<file path="src/rtl/ddr_ctrl_arbit.sv">
// rtl/ddr_ctrl_arbit.sv - SDRAM command arbiter and pin multiplexer for init/refresh/write/read sub-controllers
module ddr_ctrl_arbit #(
    parameter int ADDR_WIDTH    = 13,
    parameter int BA_WIDTH      = 2,
    parameter int DATA_WIDTH    = 16,
    parameter int GRANT_TIMEOUT = 1023
) (
    input  logic                  sys_clk,
    input  logic                  sys_rst,
    input  logic                  init_end_i,
    input  logic [3:0]            init_cmd_i,
    input  logic [BA_WIDTH-1:0]   init_ba_i,
    input  logic [ADDR_WIDTH-1:0] init_addr_i,
    input  logic                  aref_req_i,
    input  logic                  aref_end_i,
    input  logic [3:0]            aref_cmd_i,
    input  logic [BA_WIDTH-1:0]   aref_ba_i,
    input  logic [ADDR_WIDTH-1:0] aref_addr_i,
    input  logic                  wr_req_i,
    input  logic                  wr_end_i,
    input  logic [3:0]            wr_cmd_i,
    input  logic [BA_WIDTH-1:0]   wr_ba_i,
    input  logic [ADDR_WIDTH-1:0] wr_addr_i,
    input  logic                  wr_sdram_en_i,
    input  logic [DATA_WIDTH-1:0] wr_sdram_data_i,
    input  logic                  rd_req_i,
    input  logic                  rd_end_i,
    input  logic [3:0]            rd_cmd_i,
    input  logic [BA_WIDTH-1:0]   rd_ba_i,
    input  logic [ADDR_WIDTH-1:0] rd_addr_i,
    output logic                  aref_en_o,
    output logic                  wr_en_o,
    output logic                  rd_en_o,
    output logic                  sdram_cs_n_o,
    output logic                  sdram_ras_n_o,
    output logic                  sdram_cas_n_o,
    output logic                  sdram_we_n_o,
    output logic [BA_WIDTH-1:0]   sdram_ba_o,
    output logic [ADDR_WIDTH-1:0] sdram_addr_o,
    output logic                  sdram_dq_oe_o,
    output logic [DATA_WIDTH-1:0] sdram_dq_o,
    output logic                  timeout_err_o
);

    localparam logic [2:0] ST_INIT  = 3'd0;
    localparam logic [2:0] ST_ARBIT = 3'd1;
    localparam logic [2:0] ST_AREF  = 3'd2;
    localparam logic [2:0] ST_WRITE = 3'd3;
    localparam logic [2:0] ST_READ  = 3'd4;

    localparam logic [3:0] CMD_NOP = 4'b0111;

    // Counter must hold GRANT_TIMEOUT-1; one extra value of headroom keeps the width math simple.
    localparam int              CNT_W    = $clog2(GRANT_TIMEOUT + 1);
    localparam logic [CNT_W-1:0] CNT_LAST = CNT_W'(GRANT_TIMEOUT - 1);

    logic [2:0]       state;
    logic [2:0]       state_nxt;
    logic [CNT_W-1:0] grant_cnt;
    logic             timeout_hit;
    logic             in_grant;
    logic [3:0]       cmd_sel;

    assign in_grant = (state == ST_AREF) || (state == ST_WRITE) || (state == ST_READ);

    // Next-state: fixed-priority arbitration, own-end release, watchdog release when no end arrives.
    always_comb begin
        state_nxt   = state;
        timeout_hit = 1'b0;
        case (state)
            ST_INIT: begin
                if (init_end_i) state_nxt = ST_ARBIT;
            end
            ST_ARBIT: begin
                if (aref_req_i)     state_nxt = ST_AREF;
                else if (wr_req_i)  state_nxt = ST_WRITE;
                else if (rd_req_i)  state_nxt = ST_READ;
            end
            ST_AREF: begin
                if (aref_end_i) state_nxt = ST_ARBIT;
                else if (grant_cnt == CNT_LAST) begin
                    state_nxt   = ST_ARBIT;
                    timeout_hit = 1'b1;
                end
            end
            ST_WRITE: begin
                if (wr_end_i) state_nxt = ST_ARBIT;
                else if (grant_cnt == CNT_LAST) begin
                    state_nxt   = ST_ARBIT;
                    timeout_hit = 1'b1;
                end
            end
            ST_READ: begin
                if (rd_end_i) state_nxt = ST_ARBIT;
                else if (grant_cnt == CNT_LAST) begin
                    state_nxt   = ST_ARBIT;
                    timeout_hit = 1'b1;
                end
            end
            default: state_nxt = ST_INIT;
        endcase
    end

    // State, grant-length counter (zero outside a grant, so it starts at 0 on entry) and error pulse.
    always_ff @(posedge sys_clk) begin
        if (sys_rst) begin
            state         <= ST_INIT;
            grant_cnt     <= '0;
            timeout_err_o <= 1'b0;
        end else begin
            state         <= state_nxt;
            timeout_err_o <= timeout_hit;
            if (in_grant && (state_nxt == state)) grant_cnt <= grant_cnt + 1'b1;
            else                                  grant_cnt <= '0;
        end
    end

    assign aref_en_o = (state == ST_AREF);
    assign wr_en_o   = (state == ST_WRITE);
    assign rd_en_o   = (state == ST_READ);

    // Pin mux: pass the owning sub-controller straight through; idle arbitration drives NOP.
    always_comb begin
        cmd_sel      = CMD_NOP;
        sdram_ba_o   = '1;
        sdram_addr_o = '1;
        case (state)
            ST_INIT: begin
                cmd_sel      = init_cmd_i;
                sdram_ba_o   = init_ba_i;
                sdram_addr_o = init_addr_i;
            end
            ST_AREF: begin
                cmd_sel      = aref_cmd_i;
                sdram_ba_o   = aref_ba_i;
                sdram_addr_o = aref_addr_i;
            end
            ST_WRITE: begin
                cmd_sel      = wr_cmd_i;
                sdram_ba_o   = wr_ba_i;
                sdram_addr_o = wr_addr_i;
            end
            ST_READ: begin
                cmd_sel      = rd_cmd_i;
                sdram_ba_o   = rd_ba_i;
                sdram_addr_o = rd_addr_i;
            end
            default: begin
                cmd_sel      = CMD_NOP;
                sdram_ba_o   = '1;
                sdram_addr_o = '1;
            end
        endcase
    end

    assign {sdram_cs_n_o, sdram_ras_n_o, sdram_cas_n_o, sdram_we_n_o} = cmd_sel;

    assign sdram_dq_oe_o = wr_en_o && wr_sdram_en_i;
    assign sdram_dq_o    = sdram_dq_oe_o ? wr_sdram_data_i : '0;

endmodule

</file>
<file path="config.mk">
export PLATFORM = ihp-sg13g2
export DESIGN_NAME = ddr_ctrl_arbit
export DESIGN_NICKNAME = d
export VERILOG_FILES = /design/src/rtl/ddr_ctrl_arbit.sv
export SDC_FILE = /design/constraint.sdc
export NUM_CORES = 1
export LEC_CHECK = 0
export BUFFER_PORTS_ARGS = -buffer_cell sg13g2_buf_2
export CORE_ASPECT_RATIO = 0.6
export CORE_MARGIN = 20
export CORE_UTILIZATION = 42
export DETAILED_ROUTE_END_ITERATION = 10
export HOLD_SLACK_MARGIN = 0.12
export PLACE_DENSITY_LB_ADDON = 0.08
export SYNTH_ARGS = -nofsm -noshare
export SYNTH_HDL_FRONTEND = slang
export SYNTH_SLANG_ARGS = --single-unit
</file>
<file path="constraint.sdc">
create_clock -name sys_clk -period 1.2 [get_ports sys_clk]
set_clock_uncertainty 0.05 [all_clocks]
set_input_delay 0.18 -clock sys_clk [delete_from_list [all_inputs] [get_ports sys_clk]]
set_output_delay 0.18 -clock sys_clk [all_outputs]
set_load 0.05 [all_outputs]
</file>
<file path="ihp-sg13g2_excerpts/config.mk">
# From ihp-sg13g2/config.mk (excerpt)
# The design's config.mk overrides what is set with ?=.
export DONT_USE_CELLS += \
sg13g2_lgcp_1 \
sg13g2_sighold \
sg13g2_slgcp_1 \
sg13g2_dfrbp_2
export MIN_ROUTING_LAYER    ?= Metal2
export MAX_ROUTING_LAYER    ?= Metal5
</file>
<file path="ihp-sg13g2_excerpts/tech.lef">
# From ihp-sg13g2/lef/sg13g2_tech.lef (excerpt)
LAYER Metal1
  TYPE ROUTING ;
  DIRECTION HORIZONTAL ;
  PITCH 0.42 ;
  WIDTH 0.16 ;
END Metal1
LAYER Metal2
  TYPE ROUTING ;
  DIRECTION VERTICAL ;
  PITCH 0.48 ;
  WIDTH 0.20 ;
END Metal2
LAYER Metal3
  TYPE ROUTING ;
  DIRECTION HORIZONTAL ;
  PITCH 0.42 ;
  WIDTH 0.20 ;
END Metal3
LAYER Metal4
  TYPE ROUTING ;
  DIRECTION VERTICAL ;
  PITCH 0.48 ;
  WIDTH 0.20 ;
END Metal4
LAYER Metal5
  TYPE ROUTING ;
  DIRECTION HORIZONTAL ;
  PITCH 0.42 ;
  WIDTH 0.20 ;
END Metal5
# From ihp-sg13g2/lef/sg13g2_stdcell.lef (excerpt)
SITE CoreSite
  CLASS CORE ;
  SIZE 0.48 BY 3.78 ;
END CoreSite
</file>
<file path="ihp-sg13g2_excerpts/setRC.tcl">
# From ihp-sg13g2/setRC.tcl (excerpt)
# kohm/um and pF/um, for estimates until the routed wires are extracted.
set_layer_rc -layer Metal2 -resistance 2.53519E-03 -capacitance 1.69121E-04
set_layer_rc -layer Metal3 -resistance 1.54329E-03 -capacitance 1.82832E-04
set_layer_rc -layer Metal4 -resistance 6.31424E-04 -capacitance 1.66454E-04
set_layer_rc -layer Metal5 -resistance 6.84051E-04 -capacitance 8.57431E-05
set_wire_rc -signal -resistance 2.07259E-03 -capacitance 1.73072E-04
set_wire_rc -clock -resistance 2.48603E-03 -capacitance 1.44812E-04
</file>
<file path="ihp-sg13g2_excerpts/cells.lib">
/* Parts of the Liberty data used for synthesis and timing (excerpt, values as in the source).
   Cells: for some kinds of gate, the type with the most instances after synthesis (run 1). Some
   cells of the worst setup path after layout (run 1) are included. Delay tables are given for some
   arcs of that path. Everything else is left out. */
/* ihp-sg13g2/lib/sg13g2_stdcell_typ_1p20V_25C.lib */
library (sg13g2_stdcell_typ_1p20V_25C) {
  delay_model : table_lookup;
  capacitive_load_unit (1,pf);
  leakage_power_unit : "1pW";
  time_unit : "1ns";
  voltage_unit : "1V";
  nom_temperature : 25;
  nom_voltage : 1.2;
  operating_conditions (sg13g2_stdcell_typ_1p20V_25C) {
    process : 1;
    temperature : 25;
    voltage : 1.2;
  }
  lu_table_template (TIMING_DELAY_7x7ds1) {
    variable_1 : input_net_transition;
    variable_2 : total_output_net_capacitance;
  }
  cell (sg13g2_a21oi_1) {
    area : 9.072;
    cell_leakage_power : 114.477;
    pin (Y) {
      direction : "output";
      function : "!((A1*A2)+B1)";
    }
    pin (A1) {
      direction : "input";
      capacitance : 0.00301392;
    }
    pin (A2) {
      direction : "input";
      capacitance : 0.00304949;
    }
    pin (B1) {
      direction : "input";
      capacitance : 0.00287829;
    }
  }
  cell (sg13g2_and2_1) {
    area : 9.072;
    cell_leakage_power : 137.61;
    pin (X) {
      direction : "output";
      function : "(A*B)";
    }
    pin (A) {
      direction : "input";
      capacitance : 0.00254256;
    }
    pin (B) {
      direction : "input";
      capacitance : 0.00253612;
    }
  }
  cell (sg13g2_buf_1) {
    area : 7.2576;
    pin (X) {
      direction : "output";
      function : "A";
      timing () {
        related_pin : "A";
        timing_sense : positive_unate;
        timing_type : combinational;
        cell_rise (TIMING_DELAY_7x7ds1) {
          index_1 ("0.0186, 0.0966, 0.174, 0.3294, 0.6408, 1.263, 2.5074");
          index_2 ("0.001, 0.0234, 0.039, 0.0648, 0.108, 0.18, 0.3");
          values ( \
            "0.0497009, 0.115315, 0.158891, 0.230819, 0.350969, 0.551218, 0.884669", \
            "0.0829743, 0.149228, 0.192875, 0.26469, 0.385024, 0.585176, 0.91895", \
            "0.103788, 0.170779, 0.214343, 0.286279, 0.406452, 0.606907, 0.940268", \
            "0.132908, 0.202704, 0.246186, 0.317797, 0.437829, 0.63809, 0.971759", \
            "0.172056, 0.249008, 0.292117, 0.363637, 0.483223, 0.683356, 1.01661", \
            "0.224761, 0.315172, 0.358203, 0.429152, 0.5489, 0.747993, 1.08054", \
            "0.295565, 0.406667, 0.45348, 0.525325, 0.64542, 0.845755, 1.1786" \
          );
        }
      }
    }
    pin (A) {
      direction : "input";
      capacitance : 0.00226339;
    }
  }
  cell (sg13g2_dfrbpq_2) {
    area : 50.8032;
    pin (Q) {
      direction : "output";
      function : "IQ";
      timing () {
        related_pin : "CLK";
        timing_sense : non_unate;
        timing_type : rising_edge;
        cell_fall (TIMING_DELAY_7x7ds1) {
          index_1 ("0.0186, 0.0966, 0.174, 0.3294, 0.6408, 1.263, 2.5074");
          index_2 ("0.001, 0.0468, 0.078, 0.1296, 0.216, 0.36, 0.6");
          values ( \
            "0.166796, 0.229169, 0.264228, 0.321604, 0.417295, 0.576601, 0.841756", \
            "0.204373, 0.266674, 0.301771, 0.359087, 0.454836, 0.614001, 0.879566", \
            "0.229688, 0.291984, 0.327085, 0.384473, 0.480137, 0.639458, 0.904642", \
            "0.266348, 0.328652, 0.363775, 0.42114, 0.516847, 0.676008, 0.941281", \
            "0.317347, 0.379652, 0.414753, 0.472102, 0.567793, 0.727, 0.992259", \
            "0.386113, 0.448498, 0.483598, 0.540978, 0.636648, 0.795895, 1.06114", \
            "0.47277, 0.535037, 0.570129, 0.627507, 0.723248, 0.882508, 1.14765" \
          );
        }
      }
    }
    pin (CLK) {
      direction : "input";
      capacitance : 0.00277906;
    }
    pin (D) {
      direction : "input";
      capacitance : 0.00142328;
    }
    pin (RESET_B) {
      direction : "input";
      capacitance : 0.00513072;
    }
    ff (IQ,IQN) {
      clear : "RESET_B'";
      clocked_on : "CLK";
      next_state : "D";
    }
  }
  cell (sg13g2_nand2b_1) {
    area : 9.072;
    cell_leakage_power : 128.618;
    pin (Y) {
      direction : "output";
      function : "!(!A_N*B)";
    }
    pin (A_N) {
      direction : "input";
      capacitance : 0.00224218;
    }
    pin (B) {
      direction : "input";
      capacitance : 0.00302537;
    }
  }
  cell (sg13g2_nor2_2) {
    area : 10.8864;
    pin (Y) {
      direction : "output";
      function : "!(A+B)";
      timing () {
        related_pin : "B";
        timing_sense : negative_unate;
        timing_type : combinational;
        cell_rise (TIMING_DELAY_7x7ds1) {
          index_1 ("0.0186, 0.0966, 0.174, 0.3294, 0.6408, 1.263, 2.5074");
          index_2 ("0.001, 0.0234, 0.039, 0.0648, 0.108, 0.18, 0.3");
          values ( \
            "0.0310609, 0.0993172, 0.144975, 0.219761, 0.344584, 0.552478, 0.899323", \
            "0.0515849, 0.133242, 0.179925, 0.255235, 0.380412, 0.588677, 0.935714", \
            "0.062146, 0.161613, 0.212425, 0.289809, 0.415365, 0.623506, 0.970105", \
            "0.0767924, 0.204997, 0.266687, 0.354271, 0.486423, 0.696637, 1.04305", \
            "0.0960221, 0.26652, 0.346924, 0.456857, 0.612191, 0.839146, 1.19266", \
            "0.121341, 0.34647, 0.454533, 0.599503, 0.797765, 1.07213, 1.46405", \
            "0.153764, 0.45101, 0.594452, 0.790402, 1.05603, 1.41106, 1.90204" \
          );
        }
      }
    }
    pin (A) {
      direction : "input";
      capacitance : 0.00580332;
    }
    pin (B) {
      direction : "input";
      capacitance : 0.00560432;
    }
  }
  cell (sg13g2_o21ai_1) {
    area : 9.072;
    cell_leakage_power : 126.64;
    pin (Y) {
      direction : "output";
      function : "!((A1+A2)*B1)";
    }
    pin (A1) {
      direction : "input";
      capacitance : 0.00337155;
    }
    pin (A2) {
      direction : "input";
      capacitance : 0.0033406;
    }
    pin (B1) {
      direction : "input";
      capacitance : 0.00320963;
    }
  }
}
</file>
# Word-level counts from Yosys, hierarchy flattened
# Cells that the tools add are included.
# totals
output_inout_bits	40
reg_bits	14
wordCells	35
# classes
bitwise_logic	1
n_mux	18
eq_ne	6
n_reduce_logical	6
addsub	1
# ops
cell	count
case mux 13 bit (4 select lines)	1
2-to-1 mux 3 bit	8
2-to-1 mux 16 bit	1
case mux 4 bit (4 select lines)	1
case mux 3 bit (5 select lines)	1
adder 10 x 1 -> 10 bit (second input constant)	1
equality test 10 bit (second input constant)	1
case mux 2 bit (4 select lines)	1
equality test 3 x 2 -> 1 bit (second input constant)	2
2-to-1 mux 1 bit	4
equality test 3 x 1 -> 1 bit (second input constant)	1
equality test 3 bit	1
equality test 3 bit (second input constant)	1
zero test 3 bit	1
case mux 1 bit (3 select lines)	1
logical AND 1 bit	2
logical OR 1 bit	2
OR reduction 2 bit	1
NOT 1 bit	1

# Logic depth before layout (Yosys ltp)
# Gate-level depths: netlist (run 1).
# logic_depth
word_depth	8
mapped_depth	7
depth_no_buf	4

# Least setup slack after synthesis (run 1)
# OpenSTA, ideal clock, no wires.
# synth_timing
path_kind	register to output
start	register state[2]
end	output sdram_dq_o[10]
stages_incl_launch_ff	8
setup_slack_ns	-0.367
required_ns	0.970
n_path_buf	3
t_arrival_ns	1.337
cell_sequence	dfrbpq_1 -> buf_8 -> nand2b_1 -> nor2_1 -> and2_1 -> buf_8 -> buf_8 -> and2_1
# synth_via
elab_chain_cells	3
# synth_rtl
element	line	text
start: declaration	57	logic [2:0] state;
start signal: assignment	111	state <= state_nxt;
equality test 3 x 2 -> 1 bit	119	assign wr_en_o = (state == ST_WRITE);
named net wr_en_o	32	output logic wr_en_o,
logical AND 1 bit	158	assign sdram_dq_oe_o = wr_en_o && wr_sdram_en_i;
named net sdram_dq_oe_o	40	output logic sdram_dq_oe_o,
2-to-1 mux 16 bit	159	assign sdram_dq_o = sdram_dq_oe_o ? wr_sdram_data_i : '0;
end: declaration	41	output logic [DATA_WIDTH-1:0] sdram_dq_o,
# The timed path passes the listed nets, and every way through them passes these cells.

# Worst setup path after layout (run 1)
# layout_timing
start	register state[2]
end	output sdram_dq_o[1]
# layout_via
elab_chain_cells	3
# layout_rtl
element	line
equality test 3 x 2 -> 1 bit	119
logical AND 1 bit	158
2-to-1 mux 16 bit	159
# No other way between the ends.

# The excerpt's cells in the synthesized netlist (run 1)
# synth_cell_usage
cell_type	count	total_area_um2
a21oi_1	27	244.9
nand2b_1	22	199.6
o21ai_1	19	172.4
and2_1	17	154.2
buf_1	14	101.6
other types (21)	123	1888.1
total	222	2760.8

# Worst setup path after layout (run 1), arc by arc
# Loads are pin plus wire capacitance. Wire resistance can move a delay away from a plain table lookup.
# layout_path_start
path_kind	register to output
launch_clk_at_ns	0.1748
# layout_arcs
cell_type	arc	edges	wire_delay_in_ns	in_slew_ns	output_load_pF	arc_delay_ns	t_out_ns
dfrbpq_2	CLK -> Q	rise -> fall	0.0000	0.0479	0.0258	0.2144	0.3892
nand2b_2	A_N -> Y	fall -> fall	0.0004	0.0521	0.0123	0.1263	0.5160
nor2_2	B -> Y	fall -> rise	0.0001	0.0586	0.0137	0.0839	0.5999
and2_2	A -> X	rise -> rise	0.0003	0.0769	0.0400	0.1758	0.7760
buf_1	A -> X	rise -> rise	0.0005	0.0969	0.0110	0.1127	0.8891
and2_2	A -> X	rise -> rise	0.0002	0.0550	0.0151	0.1230	1.0123
buf_8	A -> X	rise -> rise	0.0004	0.0480	0.0585	0.0918	1.1045
# layout_path_end
t_arrival_ns	1.1064
required_ns	0.9700
setup_slack_ns	-0.1364

==> results of run 1 <==
-- power groups by stage --
| stage | sequential [uW] | clock (uW) | combinational (uW) |
|---|---|---|---|
| global route | 650 | 203 | 1070 |
| detailed placement | 654 | 0 | 707 |
| global placement | 655 | 0 | 695 |
| CTS | 648 | 186 | 853 |
| floorplan | 654 | 0 | 432 |
| finish | 650 | 189 | 1030 |
-- worst max-delay path, cell delays in order (launching register included) --
cell and delay [ns]:
sg13g2_dfrbpq_2 0.21, sg13g2_nand2b_2 0.13, sg13g2_nor2_2 0.08, sg13g2_and2_2 0.18, sg13g2_buf_1 0.11, sg13g2_and2_2 0.12, sg13g2_buf_8 0.09
-- layout make-up --
cell class                      count  area (um^2)  area share, %
Inverter                            6         39.9          0.746
Clock buffer                        3         43.5          0.814
Timing Repair Buffer              189         2480           46.4
Tie cell                           14          102           1.90
Multi-Input combinational cell    183         1990           37.3
Sequential cell                    14          689           12.9
-- cell usage after synthesis, drive strengths merged --
library cell  instances
a21oi                27
nand4                 2
xnor2                 6
or3                   1
nor2                 10
nor3                 17
a221oi                1
tiehi                 1
nand2b               22
dfrbpq               14
o21ai                19
nand3                 3
nor2b                 2
and2                 17
nand3b                1
or2                   2
buf                  18
nor4                  4
nand2                14
a22oi                19
mux2                 13
xor2                  3
inv                   6
-- cell families (layout without fill, tap and decap cells) --
family / after synthesis / in the layout / share of synthesized area, %
AOI/OAI and AO/OA: 66 / 66 / 23.1
xor gates and xnor gates: 9 / 9 / 4.73
buffers and inverters: 24 / 198 / 7.75
DFF: 14 / 14 / 24.8
muxes: 13 / 13 / 8.54
other: 1 / 14 / 0.263
and+or+nand+nor: 95 / 95 / 30.8
-- per-stage QoR --
stage / setup TNS, ns / std cells
after floorplan: -1.56 / 235
after global placement: 0 / 393
after detailed placement: 0 / 393
after CTS: -0.439 / 408
after global routing: -4.02 / 409
final: -2.52 / 409
-- worst max-delay path by stage --
stage                        startpoint  depth (start not counted)         endpoint
floorplan           state[2]$_SDFF_PP0_                          7   sdram_dq_o[10]
global placement    state[2]$_SDFF_PP0_                          6  sdram_addr_o[7]
detailed placement  state[2]$_SDFF_PP0_                          6  sdram_addr_o[6]
CTS                 state[2]$_SDFF_PP0_                          6   sdram_dq_o[11]
global route        state[1]$_SDFF_PP0_                          4  sdram_addr_o[0]
finish              state[2]$_SDFF_PP0_                          6    sdram_dq_o[1]
-- per-layer routing --
metal	GRT usage [%]	up-vias	wire length, um
Metal1	-	1154	-
Metal2	24.6	1214	6410
Metal3	17.2	223	5860
Metal4	1.09	6	1260
Metal5	0	-	54
-- registers in the layout, summed over array words and instances, names as in the netlist --
register / flops
state: 3
timeout_err_o: 1
grant_cnt: 10
-- timing repair --
action | 4_1_cts | 5_1_grt
endpoints found under the setup margin | 37 | 49
hold buffers | 1 | 0
setup buffers | 11 | 6
cloned | 0 | 0
pin swaps | 6 | 13
hold endpoints to repair | 2 | 0
gates resized for setup | 90 | 52
==> results.txt, run 1 <==
----------------------------------------------------
[STA]
  Period utilisation layout ... 111%
  Time the worst path needs with I/O delays and setup ... 1.34 ns
  Worst Max-Slew Pin Slew ... 0.253 ns
  Pins over their fanout limit ... 0
  Timing-limited maximum frequency ... 748 MHz
  Fin. Hold Viols ... 0
  Number of pins with negative max-slew slack in the final report ... 0
  Final worst slack ... -0.136 ns
  Setup repair after global routing missed its margin ... true
  Final setup viols ... 32
  Relative slew slack ... roughly 90%
  WHS ... 0.138 ns

[Power]
  Cell-internal power ... 1250 uW
  Part of the total power dissipated in combinational logic ... 55.0%
  NetSw ... roughly 600 uW
  Worst VDD drop ... 6840 uV
  Net switching fraction of the power ... 32.9%
  Power per Cell Area ... around 350 mW/mm^2
  Clock share of power ... 10.1%
  Leakage power ... 0.112 uW
  Power share of the sequential group ... between 30% and 40%
  Final total power ... 1870 uW

[Logic synthesis]
  Area share of the largest cell type after synthesis ... 24.8%
  Biggest area contributors in the synthesized netlist ... sg13g2_dfrbpq_1 (25%), sg13g2_a21oi_1 (8.9%), sg13g2_mux2_1 (8.5%)
  Number of standard cells after synthesis ... 222
  Post-synthesis cell type count ... 26
  Number of storage elements in the synthesis netlist ... 14
  Synthesized area per cell ... 12.4 um^2
  Total of warnings raised by yosys ... 1
  Synth Cell Area ... approximately 0.0028 mm^2
  Proportion of synthesized chip area in sequential cells ... approximately a quarter
  Cell type with the largest total area after synthesis ... sg13g2_dfrbpq_1

[Status]
  Violated checks ... negative setup slack
  Status ... finished, violations left

[Critical path]
  Worst Path Max Fanout ... 6
  Data required time at the worst endpoint ... 0.97 ns
  FF-to-FF End ... grant_cnt[4]$_SDFF_PP0_
  Reg2Reg Launch Point ... state[0]$_SDFF_PP0_
  Minimum setup slack among reg-to-reg paths ... -0.03 ns
  Launching element type of the critical path ... register
  Worst setup path class ... register to primary output
  Critical path capture point type ... primary output
  Number of cells traversed by the worst register-to-register path ... 7
  CP arrival ... 1.11 ns

[Final layout]
  Layout cell share with drive strength beyond 1 ... 54.0%
  Total non-filler cell area in the finished layout ... 0.00535 mm^2
  Fillers ... 145
  Most common cell after layout, fill and taps aside ... sg13g2_buf_2
  Net count reported at finish ... 513
  Area overhead of the layout relative to synthesis ... 93.8%
  Commonest non-fill, non-tap cells in the layout ... sg13g2_buf_2 (113), sg13g2_buf_8 (40), sg13g2_a21oi_1 (22)
  Antenna Cells ... 0
  Post-route core utilization ... 90.6%

[Floorplanning]
  Number of placed I/O pins ... 142
  Site Rows ... 15
  Die footprint ... 0.0149 mm^2
  Placeable core area ... 0.00591 mm^2
  Well-Tap Cells ... 0
  Initial standard-cell utilization of the core ... 46.8%
  Height of the die ... 103 um
  Die X-Extent ... between 100 and 150 um

[Routing]
  Starting DRC count in detailed routing ... 307
  Number of nets still failing antenna checks after routing ... 0
  Via count ... approximately 2600
  Number of DRC violations after detailed routing ... 0
  Post-detailed-routing wire length ... 13600 um
  Detailed Routing Iterations Pass 1 ... 5
  DR WL/cell ... 33.2 um
  Via-per-instance ratio ... approximately 6.3

[GRT]
  GRT Total Usage ... 10.5%
  Initial antenna violation count ... 0
  Wire length of the first global-routing pass ... around 17000 um
  Pin count of the biggest net entering global routing ... 9
  Overflow left after global routing ... 0
  Via count of the first global-routing pass ... 2341

[Placement]
  Post-place setup slack ... 0.0249 ns
  Number of I/O port buffers ... 141
  DP Area ... between 0.004 and 0.005 mm^2
  Final weighted congestion in routability-driven placement ... 0.639
  Dpl hpwl ... 8710 um

[Hold path]
  Worst hold path endpoint ... state[0]$_SDFF_PP0_
  Min-delay worst type ... primary input to register
  Instance count along the most critical hold path ... 2
  HP Start ... sys_rst

[Clocking]
  H-tree depth ... 1
  Clock-pin slew on the worst setup and hold paths ... roughly 0.05 ns
  Master cell of the clock root buffer ... sg13g2_buf_4
  Clock insertion delay at the later pin of the skew report ... 0.18 ns
  Cts bufs inserted ... 3
  Clk buf depth ... 2
  TritonCTS sink count ... 14
  Clock tree from TritonCTS ... built

[Flow run]
  Max-cap violations ... 0

----------------------------------------------------
Note: power is estimated with default switching activity, not from simulation.
==> run 2: changes to the inputs <==
CORE_MARGIN = 25   (was 20)
SLEW_MARGIN = 10   (was default)
==> run 2 against run 1 <==
The flow still finishes with violations (negative setup slack); register-to-register slack improved by 0.06 ns; cell count shrank 1.5%; die area is 17% higher; sequential cell count is the same; setup slack improved by 0.014 ns; via count shrank 9.8%; critical endpoint is now sdram_cs_n_o; clock-buffer cell count is the same; largest power group unchanged; total power down 4.5%; hold slack worse by 0.0090 ns.
==> results.txt, run 2 (synthesis gave the netlist of run 1 again) <==
----------------------------------------------------
[Status]
  Status ... finished, violations left
  Violated checks ... negative setup slack

[STA]
  Timing-limited maximum frequency ... 756 MHz (+1.1%)
  Worst Max-Slew Pin Slew ... 0.225 ns (-0.0277 ns)
  Pins over their fanout limit ... 0 (unchanged)
  Final setup viols ... 29 (-9.4%)
  Relative slew slack ... 91.0% (+1.1 points)
  Number of pins with negative max-slew slack in the final report ... 0 (unchanged)
  Fin. Hold Viols ... 0 (unchanged)
  Setup repair after global routing missed its margin ... true
  Final worst slack ... -0.122 ns (+0.0142 ns)
  Period utilisation layout ... 110% (-1.2 points)
  Time the worst path needs with I/O delays and setup ... 1.32 ns (-0.0142 ns)

[Placement]
  DP Area ... 0.00425 mm^2 (-0.76%)
  Final weighted congestion in routability-driven placement ... 0.632 (-1.0%)
  Dpl hpwl ... 9440 um (+8.3%)
  Number of I/O port buffers ... 141 (unchanged)

[Final layout]
  Sequential Area ... 691 um^2 (+0.26%)
  Post-route core utilization ... 81.4% (-9.2 points)
  Most common cell after layout, fill and taps aside ... sg13g2_buf_2
  Multi-input combinational cell area ... 0.00193 mm^2 (-3.2%)
  Area overhead of the layout relative to synthesis ... 85.7%
  Register with the highest flop count ... grant_cnt
  Commonest non-fill, non-tap cells in the layout ... sg13g2_buf_2 (113), sg13g2_buf_8 (39), sg13g2_a21oi_1 (24)
  Fillers ... 265 (+83%)
  Net count reported at finish ... 507 (-1.2%)
  Antenna Cells ... 0 (unchanged)
  Layout cell share with drive strength beyond 1 ... 50.9% (-3.2 points)
  Total non-filler cell area in the finished layout ... 0.00513 mm^2 (-4.2%)
  Largest registers ... grant_cnt x10, state x3, timeout_err_o x1
  Number of flip-flops under the largest register name ... 10 (unchanged)

[Power]
  Power per Cell Area ... 347 mW/mm^2 (-0.31%)
  Power share of the sequential group ... 36.8% (+1.9 points)
  Cell-internal power ... 1200 uW (-4.1%)
  Worst VDD drop ... 4590 uV (-33%)
  Part of the total power dissipated in combinational logic ... 52.7% (-2.3 points)
  Leakage power ... 0.130 uW (+16%)
  Clock share of power ... 10.5% (+0.4 points)
  Net switching fraction of the power ... 32.6% (-0.24 points)
  Final total power ... 1780 uW (-4.5%)
  NetSw ... 582 uW (-5.2%)

[Clocking]
  Number of hold buffers added after cts ... 0 (-1)
  Clock-pin slew on the worst setup and hold paths ... 0.05 ns (about the same)
  H-tree depth ... 1 (unchanged)
  Clock tree from TritonCTS ... built
  Cts bufs inserted ... 3 (unchanged)
  Clock insertion delay at the later pin of the skew report ... 0.17 ns (about the same)
  TritonCTS sink count ... 14 (unchanged)
  Master cell of the clock root buffer ... sg13g2_buf_4
  Clk buf depth ... 2 (unchanged)

[Critical path]
  Worst Path Max Fanout ... 7 (+1)
  Critical path capture point type ... primary output
  CP arrival ... 1.09 ns (-0.02 ns)
  Data required time at the worst endpoint ... 0.97 ns (about the same)
  Launching element type of the critical path ... register
  Worst setup path class ... register to primary output

[Routing]
  Post-detailed-routing wire length ... 12600 um (-6.9%)
  Via-per-instance ratio ... 5.81 (-8.5%)
  Number of nets still failing antenna checks after routing ... 0 (unchanged)
  Number of DRC violations after detailed routing ... 0 (unchanged)
  Starting DRC count in detailed routing ... 178 (-42%)
  Via count ... 2342 (-9.8%)
  Detailed Routing Iterations Pass 1 ... 4 (-1)
  DR WL/cell ... 31.4 um (-5.5%)

[Floorplanning]
  Site Rows ... 16 (+1)
  Initial standard-cell utilization of the core ... 43.8% (-2.9 points)
  Die X-Extent ... 155 um (+6.9%)
  Die footprint ... 0.0174 mm^2 (+17%)
  Height of the die ... 113 um (+9.7%)
  Number of placed I/O pins ... 142 (unchanged)
  Placeable core area ... 0.00630 mm^2 (+6.7%)
  Well-Tap Cells ... 0 (unchanged)

[Flow run]
  Max-cap violations ... 0 (unchanged)

[GRT]
  Via count of the first global-routing pass ... 2322 (-0.81%)
  Initial antenna violation count ... 0 (unchanged)
  Wire length of the first global-routing pass ... 17200 um (-0.83%)
  Overflow left after global routing ... 0 (unchanged)
  GRT Total Usage ... 8.96% (-1.5 points)
  Pin count of the biggest net entering global routing ... 9 (unchanged)

[Hold path]
  Min-delay worst type ... primary input to register

----------------------------------------------------
[run 2: cell count changes in the layout (fill, tap and decap cells not counted), sizes merged]
| cell | previous run | this run |
|---|---|---|
| dlygate4sd3 | 1 | 0 |
| buf | 191 | 186 |
[run 2: per-stage QoR]
| step | hold slack (ns) | TNS (ns) | setup WS, ns | cells |
|---|---|---|---|---|
| finish | 0.129 | -1.36 | -0.122 | 403 |
| global route | 0.135 | -3.43 | -0.158 | 403 |
| CTS | 0.122 | -0.794 | -0.0533 | 397 |
| detailed placement | 0.270 | -0.00909 | -0.00909 | 393 |
| global placement | 0.264 | 0 | 0.0336 | 393 |
| floorplan | 0.183 | -1.56 | -0.131 | 235 |
[run 2: layer usage]
metal | track usage [%] | routed length (um)
Metal2 | 21.0 | 6300
Metal5 | 0 | 10
Metal4 | 0.0268 | 349
Metal3 | 15.5 | 5990
[run 2: timing repair]
action                                  4_1_cts  5_1_grt
setup buffers                                 1        6
endpoints found under the hold margin         0        0
cloned                                        0        0
endpoints found under the setup margin       37       38
pin swaps                                     5       15
resized for setup                            85       46
[run 2: worst paths after layout]
path | to | cells after the start | from | slack (ns)
worst max-delay path | sdram_cs_n_o | 6 | state[0]$_SDFF_PP0_ | -0.12
worst min-delay path | state[0]$_SDFF_PP0_ | 2 | sys_rst | 0.13
worst max register to register | grant_cnt[6]$_SDFF_PP0_ | 7 | state[2]$_SDFF_PP0_ | 0.03
worst min register to register | grant_cnt[8]$_SDFF_PP0_ | 2 | grant_cnt[8]$_SDFF_PP0_ | 0.29
[run 2: critical path: stages (launching register included)]
cell	delay, ns
sg13g2_dfrbpq_2	0.27
sg13g2_buf_8	0.12
sg13g2_buf_8	0.07
sg13g2_mux2_1	0.17
sg13g2_a22oi_1	0.11
sg13g2_inv_1	0.08
sg13g2_buf_8	0.10
[run 2: power groups by stage]
stage | logic (uW) | registers (uW) | clock network, uW
after floorplan | 432 | 654 | 0
after global placement | 683 | 657 | 0
after detailed placement | 693 | 657 | 0
after CTS | 794 | 652 | 190
after global routing | 990 | 656 | 202
final | 940 | 656 | 186
[run 2: cell type report]
class | count | share of cell area, %
tie | 14 | 1.98
sequential | 14 | 13.5
clock buffer | 3 | 0.849
timing repair buffer | 183 | 45.3
multi-input combinational | 183 | 37.6
inverter | 6 | 0.743
==> run 3: changes to the inputs <==
--- a/config.mk
+++ b/config.mk
@@ -9,3 +9,2 @@
 export CORE_ASPECT_RATIO = 0.6
-export CORE_MARGIN = 25
 export CORE_UTILIZATION = 42
==> constraint.sdc (replaced) <==
create_clock -name sys_clk -period 1.2 [get_ports sys_clk]
set_clock_uncertainty 0.05 [all_clocks]
set_input_delay 0.24 -clock sys_clk [delete_from_list [all_inputs] [get_ports sys_clk]]
set_output_delay 0.24 -clock sys_clk [all_outputs]
set_load 0.05 [all_outputs]
==> run 3 against run 2 <==
The flow still finishes with violations (negative setup slack); sequential share of layout area is 0.82 points lower; total power is 4.5% higher; utilization is 5.3 points higher; sequential power is 0.8% lower; maximum frequency is 4.9% lower; die area is 22% lower; global-route usage is 1.6 points higher; routed wire length is 2.1% higher; clock power hardly changed; via count is 8.7% higher; critical endpoint is now sdram_addr_o[11].
==> results.txt, run 3 (synthesis gave the netlist of run 1 again) <==
----------------------------------------------------
[Status]
  Violated checks ... negative setup slack
  Status ... finished, violations left

[Clocking]
  Clock-pin slew on the worst setup and hold paths ... 0.05 ns (about the same)
  Clock tree from TritonCTS ... built
  Master cell of the clock root buffer ... sg13g2_buf_4
  TritonCTS sink count ... 14 (unchanged)
  H-tree depth ... 1 (unchanged)
  Cts bufs inserted ... 3 (unchanged)
  Clk buf depth ... 2 (unchanged)
  Clock insertion delay at the later pin of the skew report ... 0.18 ns (about the same)

[Final layout]
  Number of flip-flops under the largest register name ... 10 (unchanged)
  Largest registers ... grant_cnt x10, state x3, timeout_err_o x1
  Total non-filler cell area in the finished layout ... 0.00546 mm^2 (+6.5%)
  Final cell count without fillers ... 415 (+3.0%)
  Post-route core utilization ... 86.7% (+5.3 points)
  Most common cell after layout, fill and taps aside ... sg13g2_buf_2
  Net count reported at finish ... 519 (+2.4%)
  Layout cell share with drive strength beyond 1 ... 54.5% (+3.6 points)
  Register with the highest flop count ... grant_cnt
  Commonest non-fill, non-tap cells in the layout ... sg13g2_buf_2 (110), sg13g2_buf_8 (42), sg13g2_buf_1 (24)
  Antenna Cells ... 0 (unchanged)
  Area overhead of the layout relative to synthesis ... 97.8%

[Critical path]
  Worst Path Max Fanout ... 8 (+1)
  Worst setup path class ... register to primary output
  Launching element type of the critical path ... register
  Dominant delay contributor by cell family on the critical path ... buffers and inverters
  Biggest cell delay along the critical path ... 0.21 ns (-0.06 ns)
  Critical path capture point type ... primary output
  Data required time at the worst endpoint ... 0.91 ns (-0.06 ns)
  CP arrival ... 1.10 ns (about the same)
  Slowest-stage cell, CP ... sg13g2_dfrbpq_2
  Number of buffers and inverters on the critical path ... 3 (-1)
  Crit path cell chain ... buf_2 > buf_4 > nand2b_1 > o21ai_1 > a22oi_1 > buf_8

[Floorplanning]
  Well-Tap Cells ... 0 (unchanged)
  Die footprint ... 0.0137 mm^2 (-22%)
  Site Rows ... 16 (unchanged)
  Height of the die ... 97.8 um (-13%)
  Number of placed I/O pins ... 142 (unchanged)
  Die X-Extent ... 140 um (-9.7%)
  Placeable core area ... 0.00630 mm^2 (unchanged)
  Initial standard-cell utilization of the core ... 43.8% (unchanged)

[Hold path]
  Min-delay worst type ... primary input to register

[GRT]
  Overflow left after global routing ... 0 (unchanged)
  GRT Total Usage ... 10.6% (+1.6 points)
  Wire length of the first global-routing pass ... 16100 um (-6.5%)
  Initial antenna violation count ... 0 (unchanged)
  Pin count of the biggest net entering global routing ... 9 (unchanged)
  Via count of the first global-routing pass ... 2325 (+0.13%)

[Power]
  Final total power ... 1860 uW (+4.5%)
  Power per Cell Area ... 341 mW/mm^2 (-1.9%)
  Worst VDD drop ... 3640 uV (-21%)
  Leakage power ... 0.126 uW (-3.0%)

[Routing]
  DR WL/cell ... 31.1 um (-0.83%)
  Detailed Routing Iterations Pass 1 ... 4 (unchanged)
  Number of DRC violations after detailed routing ... 0 (unchanged)
  Via-per-instance ratio ... 6.13 (+5.6%)
  Starting DRC count in detailed routing ... 194 (+9.0%)
  Post-detailed-routing wire length ... 12900 um (+2.1%)
  Number of nets still failing antenna checks after routing ... 0 (unchanged)
  Via count ... 2546 (+8.7%)

[STA]
  Aggregate negative setup slack ... -3.69 ns (-2.33 ns)
  Setup repair after global routing missed its margin ... true
  Pins over their fanout limit ... 0 (unchanged)
  Relative slew slack ... 89.6% (-1.5 points)
  Final setup viols ... 41 (+41%)
  Period utilisation layout ... 116% (+5.7 points)
  Final worst slack ... -0.191 ns (-0.0684 ns)
  Time the worst path needs with I/O delays and setup ... 1.39 ns (+0.0684 ns)
  Fin. Hold Viols ... 0 (unchanged)
  Worst Max-Slew Pin Slew ... 0.262 ns (+0.0365 ns)
  Timing-limited maximum frequency ... 719 MHz (-4.9%)
  Number of pins with negative max-slew slack in the final report ... 0 (unchanged)

[Placement]
  Number of I/O port buffers ... 141 (unchanged)
  DP Area ... 0.00440 mm^2 (+3.5%)
  Dpl hpwl ... 8410 um (-11%)
  Cell count after placement ... 396 (+0.76%)
  Final weighted congestion in routability-driven placement ... 0.644 (+1.8%)

[Flow run]
  Max-cap violations ... 0 (unchanged)

----------------------------------------------------
-- run 3: cell types whose count changed in the layout (fill, tap and decap cells not counted), moves of 3 or more --
cell            before  now
sg13g2_buf_16        1    4
sg13g2_buf_2       113  110
sg13g2_nor3_2        0    3
sg13g2_a21oi_2       3    8
sg13g2_buf_8        39   42
sg13g2_nand2_2       2   10
sg13g2_buf_1        14   24
sg13g2_nand2_1      12    4
sg13g2_nor3_1       17   14
sg13g2_a21oi_1      24   19
-- run 3: layout make-up --
| type | instances | area, um^2 |
|---|---|---|
| Clock buffer | 3 | 43.5 |
| Inverter | 6 | 39.9 |
| Timing Repair Buffer | 195 | 2560 |
| Multi-Input combinational cell | 183 | 2020 |
| Fill cell | 200 | 838 |
| Tie cell | 14 | 102 |
| Sequential cell | 14 | 691 |
-- run 3: metal layers --
metal / track usage, % / vias up / wire length, um
Metal1: - / 1169 / -
Metal2: 24.9 / 1210 / 6090
Metal3: 18.2 / 161 / 5920
Metal4: 0.142 / 6 / 839
Metal5: 0 / - / 68
-- run 3: final timing paths --
| kind | to | cells after the start | slack [ns] | start |
|---|---|---|---|---|
| max | sdram_addr_o[11] | 6 | -0.19 | state[2]$_SDFF_PP0_ |
| min | timeout_err_o$_SDFF_PP0_ | 2 | 0.21 | sys_rst |
| max reg2reg | grant_cnt[1]$_SDFF_PP0_ | 8 | -0.04 | state[1]$_SDFF_PP0_ |
| min reg2reg | grant_cnt[9]$_SDFF_PP0_ | 2 | 0.28 | grant_cnt[9]$_SDFF_PP0_ |
-- run 3: through the flow --
stage	hold WS [ns]	setup WS [ns]
floorplan	0.243	-0.191
global placement	0.268	0.0138
detailed placement	0.263	-0.0280
CTS	0.187	-0.100
global route	0.207	-0.244
finish	0.207	-0.191
-- run 3: power breakdown --
group	switching [uW]	total, uW	internal (uW)
sequential	7.95	651	643
combinational	508	1020	516
clock	93.7	186	92.3
-- run 3: timing repair --
action / in CTS / in global routing
setup buffers: 6 / 10
gates resized for setup: 84 / 46
setup endpoints to repair: 37 / 47
pin swaps: 5 / 11
hold buffers: 0 / 0
gates cloned: 0 / 0
